===== src/rtl/io_input_conditioner_if.sv =====
// Board-input conditioner bus: raw switch/button inputs in,
// debounced levels and the packed IO status word out.
interface io_input_conditioner_if;
  logic        sw0_raw;
  logic        sw1_raw;
  logic        pb0_raw;
  logic        pb_ack;
  logic        io_sw0;
  logic        io_sw1;
  logic        pb_level;
  logic        pb_event;
  logic [3:0]  press_count;
  logic [15:0] io_word;

  modport slave (
    input  sw0_raw,
    input  sw1_raw,
    input  pb0_raw,
    input  pb_ack,
    output io_sw0,
    output io_sw1,
    output pb_level,
    output pb_event,
    output press_count,
    output io_word
  );

  modport master (
    output sw0_raw,
    output sw1_raw,
    output pb0_raw,
    output pb_ack,
    input  io_sw0,
    input  io_sw1,
    input  pb_level,
    input  pb_event,
    input  press_count,
    input  io_word
  );
endinterface


===== src/rtl/io_input_conditioner.sv =====
// Synchronizes and debounces SW0/SW1/PB0, tracks PB0 presses,
// and packs the status word read by the IO mux at 0xfff0.
module io_debounce_ch #(
  parameter int DEBOUNCE_CYCLES = 4,
  parameter int CNT_W           = 16
) (
  input  logic clock,
  input  logic reset,
  input  logic i_raw,
  output logic o_stable
);
  localparam logic [CNT_W-1:0] CMAX =
    CNT_W'(DEBOUNCE_CYCLES - 1);

  logic             r_s1;
  logic             r_s2;
  logic             r_stable;
  logic [CNT_W-1:0] r_cnt;

  always_ff @(posedge clock) begin
    if (reset) begin
      r_s1     <= 1'b0;
      r_s2     <= 1'b0;
      r_stable <= 1'b0;
      r_cnt    <= '0;
    end else begin
      r_s1 <= i_raw;
      r_s2 <= r_s1;
      // any agreeing cycle restarts qualification
      if (r_s2 == r_stable) begin
        r_cnt <= '0;
      end else if (r_cnt == CMAX) begin
        r_stable <= r_s2;
        r_cnt    <= '0;
      end else begin
        r_cnt <= r_cnt + CNT_W'(1);
      end
    end
  end

  assign o_stable = r_stable;
endmodule

module io_input_conditioner #(
  parameter int DEBOUNCE_CYCLES = 4,
  parameter int CNT_W           = 16
) (
  input  logic                          clock,
  input  logic                          reset,
  io_input_conditioner_if.slave         bus
);
  logic       w_sw0;
  logic       w_sw1;
  logic       w_pb;
  logic       w_rise;
  logic       r_pb_prev;
  logic       r_event;
  logic [3:0] r_press_cnt;

  io_debounce_ch #(
    .DEBOUNCE_CYCLES (DEBOUNCE_CYCLES),
    .CNT_W           (CNT_W)
  ) u_sw0 (
    .clock    (clock),
    .reset    (reset),
    .i_raw    (bus.sw0_raw),
    .o_stable (w_sw0)
  );

  io_debounce_ch #(
    .DEBOUNCE_CYCLES (DEBOUNCE_CYCLES),
    .CNT_W           (CNT_W)
  ) u_sw1 (
    .clock    (clock),
    .reset    (reset),
    .i_raw    (bus.sw1_raw),
    .o_stable (w_sw1)
  );

  io_debounce_ch #(
    .DEBOUNCE_CYCLES (DEBOUNCE_CYCLES),
    .CNT_W           (CNT_W)
  ) u_pb0 (
    .clock    (clock),
    .reset    (reset),
    .i_raw    (bus.pb0_raw),
    .o_stable (w_pb)
  );

  assign w_rise = w_pb & ~r_pb_prev;

  // a press on the ack cycle must not be lost: set wins
  always_ff @(posedge clock) begin
    if (reset) begin
      r_pb_prev   <= 1'b0;
      r_event     <= 1'b0;
      r_press_cnt <= 4'd0;
    end else begin
      r_pb_prev <= w_pb;
      if (w_rise) begin
        r_event     <= 1'b1;
        r_press_cnt <= r_press_cnt + 4'd1;
      end else if (bus.pb_ack) begin
        r_event <= 1'b0;
      end
    end
  end

  assign bus.io_sw0      = w_sw0;
  assign bus.io_sw1      = w_sw1;
  assign bus.pb_level    = w_pb;
  assign bus.pb_event    = r_event;
  assign bus.press_count = r_press_cnt;
  assign bus.io_word     = {r_press_cnt, 9'd0,
                            w_sw1, w_sw0, r_event};
endmodule


===== src/flat_wrapper.sv =====
// flat-port wrapper written by rule: the top's interface ports become plain ports
module io_input_conditioner_flat 
#(
  parameter int DEBOUNCE_CYCLES = 4,
  parameter int CNT_W           = 16
)
  (clock, reset, bus_sw0_raw, bus_sw1_raw, bus_pb0_raw, bus_pb_ack, bus_io_sw0, bus_io_sw1, bus_pb_level, bus_pb_event, bus_press_count, bus_io_word);
  io_input_conditioner_if bus_i ();
  input  logic clock;
  input  logic reset;
  input wire logic [$bits(bus_i.sw0_raw)-1:0] bus_sw0_raw;
  input wire logic [$bits(bus_i.sw1_raw)-1:0] bus_sw1_raw;
  input wire logic [$bits(bus_i.pb0_raw)-1:0] bus_pb0_raw;
  input wire logic [$bits(bus_i.pb_ack)-1:0] bus_pb_ack;
  output wire logic [$bits(bus_i.io_sw0)-1:0] bus_io_sw0;
  output wire logic [$bits(bus_i.io_sw1)-1:0] bus_io_sw1;
  output wire logic [$bits(bus_i.pb_level)-1:0] bus_pb_level;
  output wire logic [$bits(bus_i.pb_event)-1:0] bus_pb_event;
  output wire logic [$bits(bus_i.press_count)-1:0] bus_press_count;
  output wire logic [$bits(bus_i.io_word)-1:0] bus_io_word;
  assign bus_i.sw0_raw = bus_sw0_raw;
  assign bus_i.sw1_raw = bus_sw1_raw;
  assign bus_i.pb0_raw = bus_pb0_raw;
  assign bus_i.pb_ack = bus_pb_ack;
  assign bus_io_sw0 = bus_i.io_sw0;
  assign bus_io_sw1 = bus_i.io_sw1;
  assign bus_pb_level = bus_i.pb_level;
  assign bus_pb_event = bus_i.pb_event;
  assign bus_press_count = bus_i.press_count;
  assign bus_io_word = bus_i.io_word;
  io_input_conditioner #(.DEBOUNCE_CYCLES(DEBOUNCE_CYCLES), .CNT_W(CNT_W)) u_core (.clock(clock), .reset(reset), .bus(bus_i));
endmodule

===== config.mk =====
export PLATFORM = ihp-sg13g2
export DESIGN_NAME = io_input_conditioner_flat
export DESIGN_NICKNAME = d
export VERILOG_FILES = /design/src/rtl/io_input_conditioner_if.sv /design/src/rtl/io_input_conditioner.sv /design/src/flat_wrapper.sv
export SDC_FILE = /design/constraint.sdc
export NUM_CORES = 1
export LEC_CHECK = 0
export ABC_AREA = 0
export BUFFER_PORTS_ARGS = -buffer_cell sg13g2_buf_2
export CAP_MARGIN = 10
export CORE_MARGIN = 17
export CORE_UTILIZATION = 59
export DETAILED_ROUTE_END_ITERATION = 8
export HOLD_SLACK_MARGIN = 0.08
export PLACE_DENSITY = 0.82
export SETUP_SLACK_MARGIN = 0.1
export SLEW_MARGIN = 40
export SYNTH_ARGS = -nofsm -noshare
export SYNTH_HDL_FRONTEND = slang
export SYNTH_SLANG_ARGS = --single-unit

===== constraint.sdc =====
create_clock -name clock -period 1.7 [get_ports clock]
set_clock_uncertainty 0.15 [all_clocks]
set_input_delay 0 -clock clock [delete_from_list [all_inputs] [get_ports clock]]
set_output_delay 0 -clock clock [all_outputs]
set_load 0.05 [all_outputs]

Word-level counts from Yosys, hierarchy flattened:

Cells that the tools add are included.

* register bits after elaboration: 63
* input bits: 6
* output and inout port bits: 24
* logic and storage cells: 39

* add/subtract/negate cells: 4
* equality and inequality tests: 6
* mux-type cells: 2
* bitwise logic cells: 5
* reduce and logical (&&, ||, !) cells: 7

Operator list (number)
* $add A16 B1 Y16 const B: 3
* $eq A16 B2 Y1 const B: 3
* $reduce_or A3 Y1: 3
* $reduce_and A2 Y1: 3
* $add A4 B1 Y4 const B: 1
* $not A1 Y1: 4
* $eq A1 B1 Y1: 3
* $mux W1: 2
* $reduce_bool A2 Y1: 1
* $and A1 B1 Y1: 1

Depth between registers and ports, before layout:

Gate-level depths: netlist (run 1).

* depth after elaboration: 3
* gate-level depth with buffers: 6
* gate-level depth less buffers: 4

Hierarchy:

From an unflattened synthesis (run 1), not the netlist that was laid out.

* cells, all modules: 325
* area total of the unflattened synthesis: 5695.4 sq um

Modules (own cells, without submodules)
* io_debounce_ch: instances 3, cells each 94, area an instance 1694.6 sq um
* io_input_conditioner: instances 1, cells each 43, area an instance 611.5 sq um

Least setup slack after synthesis (run 1):

No wires, ideal clock.

* kind: register to register
* start: reg u_core.u_pb0.r_cnt[6]
* end: reg u_core.u_pb0.r_cnt[11]
* setup time: 0.119 ns
* arrival: 0.920 ns
* data required time: 1.431 ns
* path slack: 0.511 ns
* cell stages (with the launch flop): 7
* buffers on the path: 2
* cells stage by stage: dfrbpq_1 -> or4_1 -> or4_1 -> o21ai_1 -> buf_4 -> buf_16 -> nor2_2

* cells in the longest elaborated chain, start to end: 2
* elaborated cells on any way between the ends: 3
* those cells by class: add/sub: 1; eq/ne: 1; reduce/logical: 1

RTL lines
* start, declared: RTL line io_input_conditioner.sv:18 `logic [CNT_W-1:0] r_cnt;`
* start signal, assigned: RTL line io_input_conditioner.sv:36 `r_cnt <= r_cnt + CNT_W'(1);`
* branches (longest 2 deep; another with $add A16 B1 Y16)

Parallel ways; which one is timed is not known.
A chain may end at the register's enable or synchronous reset.

Worst setup path in the final report (run 1):

* start: reg u_core.u_pb0.r_cnt[6]
* end: reg u_core.u_pb0.r_cnt[15]

Same word-level chain as after synthesis.

==> impl_metrics.py, run 1 <==
metrics = {
    "worst_setup_path": {
        "reg2reg_to": "u_core.u_pb0.r_cnt[15]",
        "r2r_start": "u_core.u_pb0.r_cnt[6]",
        "rrSetupSlack_ns": 0.25,
        "slowest_delay_ns": 0.30,
        "endpoint_kind": "register",
        "slowest_stage": "o21ai_1",
        "critical_path_buf_inv_count": 1,
        "cp_cell_sequence": "or4_1 > or4_1 > o21ai_1 > buf_1 > a21oi_1",
        "cp.depth": 5,
        "cp_max_fo": 6,
        "crit_arrival_ns": 1.51,
        "cpMostUsedCell": "or4_1",
        "crit_start": "u_core.u_pb0.r_cnt[6]",
        "worstRegToRegCells": 5,
        "crit_type": "register to register",
        "start_kind": "register",
        "required_ns": 1.75,
        "cp-endpoint": "u_core.u_pb0.r_cnt[15]",
        "cp_top_family": "simple AND/OR/NAND/NOR gates",
    },
    "timing": {
        "fin_crit_ns": 1.45,
        "worst_slack_ns": 0.248,
        "drv_slew": 0,
        "drv_fanout": 1,
        "rsz0062_at_grt": "false",
        "holdWs_ns": 0.0975,
        "max_freq_mhz": 689,
        "setup_viol": 0,
        "min_period_over_period_pct": 85.4,
        "worstMarginPinSlew_ns": 0.336,
        "hold_viol": 0,
        "relSlewSlack_pct": 86.6,
        "tns_ns": 0,
    },
    "power_and_ir_drop": {
        "clkPwrFrac_pct": 34.4,
        "switching_share_pct": 14.0,
        "p_int_mw": 2.75,
        "ir_drop_mv": 4.24,
        "seq_power_share_pct": 63.1,
        "power_frac_comb_pct": 2.4,
        "switching_power_mw": 0.446,
        "leakagePower_nw": 194,
        "finalPower_mw": 3.20,
        "cellPowerDensity_nw_per_um2": 465,
    },
    "die": {
        "dieArea_sq_um": 17800,
        "tap_cells": 0,
        "initial_utilization_pct": 62.4,
        "die_h_um": 133,
        "rows": 25,
        "die_w_um": 133,
        "ios": 30,
        "coreArea_sq_um": 9340,
    },
    "clocking": {
        "tritoncts": "done",
        "cts_max_path_buffers": 2,
        "insertion_delay_ns": 0.33,
        "clkSinkCount": 63,
        "cts.reportedPaths.clkPinSlew_ns": 0.03,
        "cts_root_buf": "buf_4",
        "cts_buffers": 17,
        "htreeDepth": 4,
    },
    "logic_synthesis": {
        "ys_ff_latch": 63,
        "yosysWarnings": 1,
        "synth_flop_cell": "dfrbpq_1",
        "synth_cells": 324,
        "synth.most_common_cell": "dfrbpq_1",
        "syn-cell-area_sq_um": 5830,
        "synth.distinct_cells": 23,
        "synthTopCellsByCount": "dfrbpq_1 (63), xnor2_1 (37), nor2_1 (32)",
        "yosysTopAreaCellShare_pct": 53.0,
        "yosysSeqAreaShare_pct": 53.0,
        "syn_area_per_cell_sq_um": 18.0,
        "yosysTopAreaCell": "dfrbpq_1",
        "synthTopCellsByArea": "dfrbpq_1 (53%), xnor2_1 (9.2%), nor2_2 (5.6%), nor2_1 (4.0%), xor2_1 (2.7%)",
    },
    "cells_and_area": {
        "nNetsFinal": 434,
        "fin_cells": 427,
        "regArea_sq_um": 3090,
        "multi_input_area_sq_um": 2310,
        "fill_cells": 399,
        "utilization_pct": 73.6,
        "antenna_cells": 0,
        "drive_gt1_share_pct": 16.6,
        "syn_to_final_growth_pct": 17.9,
        "final_area_sq_um": 6870,
    },
    "detailed_routing": {
        "ant_nets": 0,
        "vias_per_cell": 5.26,
        "drc_errors": 0,
        "drt_wl_total_um": 8020,
        "dr.pass1.iters": 4,
        "wl_per_cell_um": 18.8,
        "vias": 2244,
        "drt_iter0_markers": 160,
    },
    "placement": {
        "placed_area_sq_um": 6280,
        "port_buffers": 20,
        "dpl.cell_count": 397,
        "gp_congestion": 0.476,
        "dp_hpwl_um": 5830,
        "post-place-ws_ns": 0.266,
    },
    "job": {
        "drv_cap": 0,
    },
    "global_routing": {
        "antenna_found_initial": 0,
        "grt-ovfl-total": 0,
        "grt_pass1_wl_um": 13700,
        "grt_util_all_layers_pct": 6.87,
        "grt_max_degree": 17,
        "grt_pass1_vias": 2302,
    },
    "worst_hold_path": {
        "holdCritPathClass": "input port to register",
    },
    "status": {
        "failed_checks": "max-fanout violations",
        "status": "finished with violations",
    },
}
## worst min-delay path, cell delays in order
cell and delay, ns:
dlygate4sd3_1 0.34, buf_2 0.07, inv_1 0.03, a21oi_1 0.07, nor2_1 0.04
## cell families after synthesis
kind of cell | after synthesis | share of synthesized area [%]
compound gates | 17 | 2.65
xor+xnor | 48 | 12.0
simple gates | 152 | 25.0
buf+inv | 42 | 7.16
other cells | 2 | 0.249
flops | 63 | 53.0
## cell usage in the layout (no fill, tap or decap)
cell	count
nor2b_1	8
nor2_1	32
buf_1	9
buf_2	20
nand4_1	11
xor2_1	11
nor4_1	14
dfrbpq_1	63
nand2_1	18
nor3_1	11
or3_1	3
nor2_2	30
or3_2	2
or4_1	9
buf_4	2
dlygate4sd3_1	12
inv_1	15
xnor2_1	37
nand3_1	14
buf_8	17
tielo	9
a21oi_1	8
tiehi	63
o21ai_1	9
## metal layers
| layer | GRT usage, % | wire [um] |
|---|---|---|
| Metal2 | 18.6 | 4520 |
| Metal3 | 9.92 | 3360 |
| Metal4 | 0 | 134 |
| Metal5 | 0 | 0 |
## area by class of cell
class	count	area share, %
Clock buffer	17	5.70
Clock inverter	1	0.0792
Inverter	14	1.11
Multi-Input combinational cell	217	33.6
Sequential cell	63	44.9
Tie cell	72	7.60
Timing Repair Buffer	43	7.00
## how the worst min path moves through the flow
stage,start,end,slack (ns),cells after the start
detailed placement,bus_pb0_raw,u_core.u_pb0.r_s1,0.006,2
floorplan,bus_pb0_raw,u_core.u_pb0.r_s1,-0.06,1
global route,bus_pb_ack,u_core.bus.pb_event,0.09,5
CTS,bus_pb_ack,u_core.bus.pb_event,0.09,5
global placement,bus_sw1_raw,u_core.u_sw1.r_s1,0.004,2
finish,bus_pb_ack,u_core.bus.pb_event,0.1,5
## power groups by stage
stage,clock network (mW),logic (mW),registers [mW]
floorplan,0,0.0615,2.04
global placement,0,0.0578,2.04
detailed placement,0,0.0585,2.04
CTS,1.12,0.0750,2.02
global route,1.19,0.0860,2.02
finish,1.10,0.0782,2.02
## registers in the layout (all words and copies together) (netlist names)
| name | cells |
|---|---|
| u_core.u_pb0.r_cnt | 16 |
| u_core.u_sw0.r_cnt | 16 |
| u_core.u_sw1.r_cnt | 16 |
| u_core.bus.press_count | 4 |
| u_core.bus.pb_event | 1 |
| u_core.r_pb_prev | 1 |
| u_core.u_pb0.o_stable | 1 |
| u_core.u_pb0.r_s1 | 1 |
| u_core.u_pb0.r_s2 | 1 |
| u_core.u_sw0.o_stable | 1 |
| u_core.u_sw0.r_s1 | 1 |
| u_core.u_sw0.r_s2 | 1 |
| u_core.u_sw1.o_stable | 1 |
| u_core.u_sw1.r_s1 | 1 |
| u_core.u_sw1.r_s2 | 1 |
## repair_timing
action,in CTS,in global routing
endpoints found under the hold margin,58,0
gates resized for setup,0,0
setup buffers,0,0
hold buffers,12,0
(Power assumes the default switching activity.)
==> run 2, diff against run 1 <==
Clock period 1.7 ns to 1.38 ns, I/O delays scaled along.
==> run 2 against run 1 <==
Effect of this change:
- the run still ends with max-fanout violations unresolved
- count of clock-buffer cells in the layout stayed put
- total power is 24% higher
- worst setup slack worse by 0.14 ns
- sequential share of layout area is 1.6 points lower
- register-to-register slack worse by 0.14 ns
==> impl_metrics.py, run 2 (synthesis results as in run 1) <==
metrics = {
    "job": {
        "drv_cap": 0,
    },
    "clocking": {
        "clkSinkCount": 63,
        "htreeDepth": 4,
        "tritoncts": "done",
        "cts_max_path_buffers": 2,
        "insertion_delay_ns": 0.33,
        "cts.reportedPaths.clkPinSlew_ns": 0.03,
        "cts_root_buf": "buf_4",
        "cts_buffers": 17,
    },
    "detailed_routing": {
        "vias_per_cell": 5.26,
        "drc_errors": 0,
        "drt_wl_total_um": 8400,
        "ant_nets": 0,
        "vias": 2379,
        "wl_per_cell_um": 18.6,
        "dr.pass1.iters": 5,
        "drt_iter0_markers": 215,
    },
    "cells_and_area": {
        "fill_cells": 365,
        "final_common_cell": "tiehi",
        "nNetsFinal": 459,
        "final_cell_mix": "tiehi (63), dfrbpq_1 (58), xnor2_1 (37)",
        "antenna_cells": 0,
        "drive_gt1_share_pct": 20.8,
        "reg.largest.list": "u_core.u_pb0.r_cnt x16, u_core.u_sw0.r_cnt x16, u_core.u_sw1.r_cnt x16",
        "syn_to_final_growth_pct": 22.5,
        "utilization_pct": 76.4,
        "final_area_sq_um": 7140,
    },
    "die": {
        "dieArea_sq_um": 17800,
        "die_h_um": 133,
        "die_w_um": 133,
        "coreArea_sq_um": 9340,
        "rows": 25,
        "ios": 30,
        "initial_utilization_pct": 62.4,
        "tap_cells": 0,
    },
    "timing": {
        "hold_viol": 0,
        "relSlewSlack_pct": 90.7,
        "worstMarginPinSlew_ns": 0.234,
        "drv_slew": 0,
        "rsz0062_at_grt": "true",
        "setup_viol": 0,
        "fin_crit_ns": 1.27,
        "tns_ns": 0,
        "min_period_over_period_pct": 92.3,
        "drv_fanout": 1,
        "max_freq_mhz": 785,
    },
    "power_and_ir_drop": {
        "ir_drop_mv": 6.15,
        "leakagePower_nw": 184,
        "cellPowerDensity_nw_per_um2": 553,
    },
    "worst_setup_path": {
        "crit_type": "register to register",
        "cp_cell_sequence": "or4_1 > or4_1 > o21ai_1 > buf_4 > a21oi_2",
        "endpoint_kind": "register",
        "slowest_delay_ns": 0.21,
        "slowest_stage": "or4_1",
        "cp_max_fo": 7,
        "required_ns": 1.43,
        "crit_start": "u_core.u_sw1.r_cnt[4]",
        "start_kind": "register",
        "worstRegToRegCells": 5,
        "r2r_start": "u_core.u_sw1.r_cnt[4]",
        "crit_arrival_ns": 1.33,
        "cpMostUsedCell": "or4_1",
    },
    "global_routing": {
        "grt-ovfl-total": 0,
        "grt_util_all_layers_pct": 7.07,
        "grt_pass1_wl_um": 14100,
        "grt_pass1_vias": 2478,
        "antenna_found_initial": 0,
        "grt_max_degree": 17,
    },
    "worst_hold_path": {
        "hold_depth": 1,
        "hp-start": "u_core.u_sw1.r_s1",
        "holdCritPathClass": "register to register",
    },
    "placement": {
        "gp_congestion": 0.475,
        "placed_area_sq_um": 6360,
        "dp_hpwl_um": 5760,
        "port_buffers": 20,
    },
    "status": {
        "status": "finished with violations",
        "failed_checks": "max-fanout violations",
    },
}
-- run 2: through the flow --
stage	power, mW	worst slack (ns)	hold slack, ns	instances
final	3.95	0.107	0.109	452
after floorplan	2.58	0.191	-0.0599	394
after CTS	3.96	0.0879	0.0917	442
after global placement	2.58	0.0685	0.00582	410
after global routing	4.07	0.0404	0.118	452
after detailed placement	2.58	0.0609	0.00530	410
-- run 2: layout make-up --
class / count / area, sq um / share of cell area (%)
inverters: 14 / 76.2 / 1.07
clock inverters: 1 / 5.44 / 0.0762
clock buffers: 17 / 392 / 5.49
flip-flops and latches: 63 / 3100 / 43.4
tie cells: 72 / 523 / 7.32
repair buffers: 68 / 697 / 9.76
multi-input cells: 217 / 2350 / 32.9
-- run 2: what timing repair did --
action	4_1_cts	5_1_grt
setup endpoints to repair	29	46
setup buffers	2	10
resized for setup	5	21
endpoints found under the hold margin	63	0
hold buffers	12	0
pin swaps	5	22
-- run 2: worst max-delay path: cells and delay by family (launching register included) --
family / cells / cell delay [ns]
AO/OA/AOI/OAI: 2 / 0.20
buffers and inverters: 1 / 0.18
flip-flops: 1 / 0.19
AND/OR/NAND/NOR: 2 / 0.41
-- run 2: path summary, 6_finish.rpt --
path	to	slack, ns
setup / recovery	u_core.u_sw1.r_cnt[15]	0.11
hold / removal	u_core.u_sw1.r_s2	0.11
setup reg to reg	u_core.u_sw1.r_cnt[15]	0.11
hold reg to reg	u_core.u_sw1.r_s2	0.11
-- run 2: power breakdown --
group	total [mW]	switching, mW	internal [mW]
logic	0.102	0.0671	0.0347
registers	2.49	0.00453	2.48
clock network	1.36	0.485	0.873
-- run 2: per-layer routing --
layer	GRT usage [%]	wire length, um
Metal2	18.1	4670
Metal3	10.8	3550
Metal4	0.185	152
Metal5	0	20
==> run 3, diff against run 2 <==
==> constraint.sdc (replaced) <==
create_clock -name clock -period 1.38 [get_ports clock]
set_clock_uncertainty 0.15 [all_clocks]
set_input_delay 0.276 -clock clock [delete_from_list [all_inputs] [get_ports clock]]
set_output_delay 0.276 -clock clock [all_outputs]
set_load 0.05 [all_outputs]
==> run 3 against run 2 <==
Effect of this change:
- the run still ends with max-fanout violations unresolved
- sequential power about the same
- combinational power down 10%
- worst hold slack worse by 0.0016 ns
- via count down 0.71%
- worst setup slack better by 0.0057 ns
- clock power about the same
- non-clock buffer count down 3
- register-to-register slack about the same
- final area down 0.41%
- critical endpoint is now u_core.u_sw0.r_cnt[15]
==> impl_metrics.py, run 3 (synthesis results as in run 1) <==
metrics = {
    "status": {
        "status": "finished with violations",
        "failed_checks": "max-fanout violations",
    },
    "power_and_ir_drop": {
        "p_int_mw": 3.38,
        "switching_share_pct": 14.0,
        "clkPwrFrac_pct": 34.4,
        "ir_drop_mv": 4.32,
        "finalPower_mw": 3.93,
        "power_frac_comb_pct": 2.3,
        "leakagePower_nw": 180,
        "cellPowerDensity_nw_per_um2": 553,
        "seq_power_share_pct": 63.3,
        "switching_power_mw": 0.548,
    },
    "clocking": {
        "htreeDepth": 4,
        "cts_buffers": 17,
        "tritoncts": "done",
        "cts_max_path_buffers": 2,
        "clkSinkCount": 63,
        "cts.reportedPaths.clkPinSlew_ns": 0.03,
        "insertion_delay_ns": 0.33,
        "cts_root_buf": "buf_4",
    },
    "worst_setup_path": {
        "crit_arrival_ns": 1.32,
        "cp-endpoint": "u_core.u_sw0.r_cnt[15]",
        "endpoint_kind": "register",
        "crit_type": "register to register",
        "required_ns": 1.44,
        "crit_start": "u_core.u_sw0.r_cnt[5]",
        "cp.depth": 5,
        "cpMostUsedCell": "or4_1",
        "critical_path_buf_inv_count": 1,
        "slowest_delay_ns": 0.21,
        "slowest_stage": "or4_1",
        "reg2reg_to": "u_core.u_sw0.r_cnt[15]",
        "r2r_start": "u_core.u_sw0.r_cnt[5]",
        "cp_cell_sequence": "or4_1 > or4_1 > o21ai_1 > buf_4 > a21oi_1",
        "start_kind": "register",
        "rrSetupSlack_ns": 0.11,
        "worstRegToRegCells": 5,
        "cp_max_fo": 7,
        "cp_top_family": "simple AND/OR/NAND/NOR gates",
    },
    "cells_and_area": {
        "reg.largest.list": "u_core.u_pb0.r_cnt x16, u_core.u_sw0.r_cnt x16, u_core.u_sw1.r_cnt x16",
        "nNetsFinal": 456,
        "fill_cells": 383,
        "antenna_cells": 0,
        "final_common_cell": "tiehi",
        "drive_gt1_share_pct": 22.3,
        "final_cell_mix": "tiehi (63), dfrbpq_1 (56), xnor2_1 (37), nor2_2 (37), buf_1 (29)",
        "syn_to_final_growth_pct": 22.0,
    },
    "detailed_routing": {
        "vias": 2362,
        "drt_wl_total_um": 8820,
        "drt_iter0_markers": 142,
        "wl_per_cell_um": 19.7,
        "dr.pass1.iters": 4,
        "vias_per_cell": 5.26,
        "ant_nets": 0,
        "drc_errors": 0,
    },
    "placement": {
        "dp_hpwl_um": 6080,
        "port_buffers": 20,
        "gp_congestion": 0.475,
    },
    "timing": {
        "drv_slew": 0,
        "hold_viol": 0,
        "max_freq_mhz": 789,
        "tns_ns": 0,
        "drv_fanout": 1,
        "setup_viol": 0,
        "relSlewSlack_pct": 91.5,
        "worstMarginPinSlew_ns": 0.213,
        "fin_crit_ns": 1.27,
        "rsz0062_at_grt": "true",
        "min_period_over_period_pct": 91.9,
    },
    "global_routing": {
        "busiest_layer": "Metal2",
        "grt_util_all_layers_pct": 7.17,
        "metal4_usage_pct": 0.0792,
        "grtUsagemetal3_pct": 11.1,
        "antenna_found_initial": 0,
        "grt_pass1_vias": 2448,
        "use_metal2_pct": 18.4,
        "grt_max_degree": 17,
        "grt-ovfl-total": 0,
        "grt_pass1_wl_um": 14200,
    },
    "die": {
        "initial_utilization_pct": 62.4,
        "tap_cells": 0,
        "coreArea_sq_um": 9340,
        "die_h_um": 133,
        "die_w_um": 133,
        "dieArea_sq_um": 17800,
        "rows": 25,
        "ios": 30,
    },
    "worst_hold_path": {
        "holdCritPathClass": "register to register",
        "hold_depth": 1,
    },
    "job": {
        "drv_cap": 0,
    },
}
-- run 3: power by group through the flow --
stage | sequential (mW) | combinational, mW | clock (mW)
CTS | 2.48 | 0.0849 | 1.38
global route | 2.49 | 0.101 | 1.46
floorplan | 2.51 | 0.0757 | 0
global placement | 2.51 | 0.0742 | 0
detailed placement | 2.51 | 0.0747 | 0
finish | 2.49 | 0.0914 | 1.35
-- run 3: repair_timing --
action / in CTS / in global routing
resized for setup: 4 / 27
setup endpoints to repair: 31 / 47
hold buffers: 5 / 0
pin swaps: 2 / 27
endpoints found under the hold margin: 6 / 0
setup buffers: 2 / 13
-- run 3: cell type report --
| class | count | area (sq um) | area share [%] |
|---|---|---|---|
| Tie cell | 72 | 523 | 7.35 |
| Timing Repair Buffer | 65 | 624 | 8.78 |
| Clock buffer | 17 | 392 | 5.51 |
| Clock inverter | 1 | 5.44 | 0.0766 |
| Sequential cell | 63 | 3100 | 43.6 |
| Multi-Input combinational cell | 217 | 2390 | 33.6 |
| Inverter | 14 | 76.2 | 1.07 |
-- run 3: routing by layer --
layer,wire length [um],part of all wire [%]
Metal5,23,0.26
Metal3,3630,41
Metal4,157,1.8
Metal2,5010,57
-- run 3: metrics by stage --
step                      util, %  instance area (sq um)  hold WS, ns  cells  setup slack, ns
after floorplan                 -                   6340       0.0964    394            0.191
after global placement       68.4                   6390       0.0982    411           0.0684
after detailed placement     68.4                   6390       0.0980    411           0.0347
after CTS                    73.8                   6900        0.108    436            0.104
after global routing         76.1                   7110        0.118    449           0.0169
final                        76.1                   7110        0.107    449            0.112
-- run 3: worst register-to-register path, delay by kind of cell, from the launching register on --
family          cells  stage delay (ns)
compound gates      2             0.22
buf+inv             1             0.18
flops               1             0.18
simple gates        2             0.41
-- run 3: how the worst min path moves through the flow --
| stage | slack (ns) | to | from |
|---|---|---|---|
| after floorplan | 0.1 | u_core.u_pb0.r_s2 | u_core.u_pb0.r_s1 |
| after global placement | 0.1 | u_core.u_pb0.r_s2 | u_core.u_pb0.r_s1 |
| after detailed placement | 0.1 | u_core.u_pb0.r_s2 | u_core.u_pb0.r_s1 |
| after CTS | 0.11 | u_core.u_pb0.r_s2 | u_core.u_pb0.r_s1 |
| after global routing | 0.12 | u_core.u_pb0.r_s2 | u_core.u_pb0.r_s1 |
| final | 0.11 | u_core.u_pb0.r_s2 | u_core.u_pb0.r_s1 |
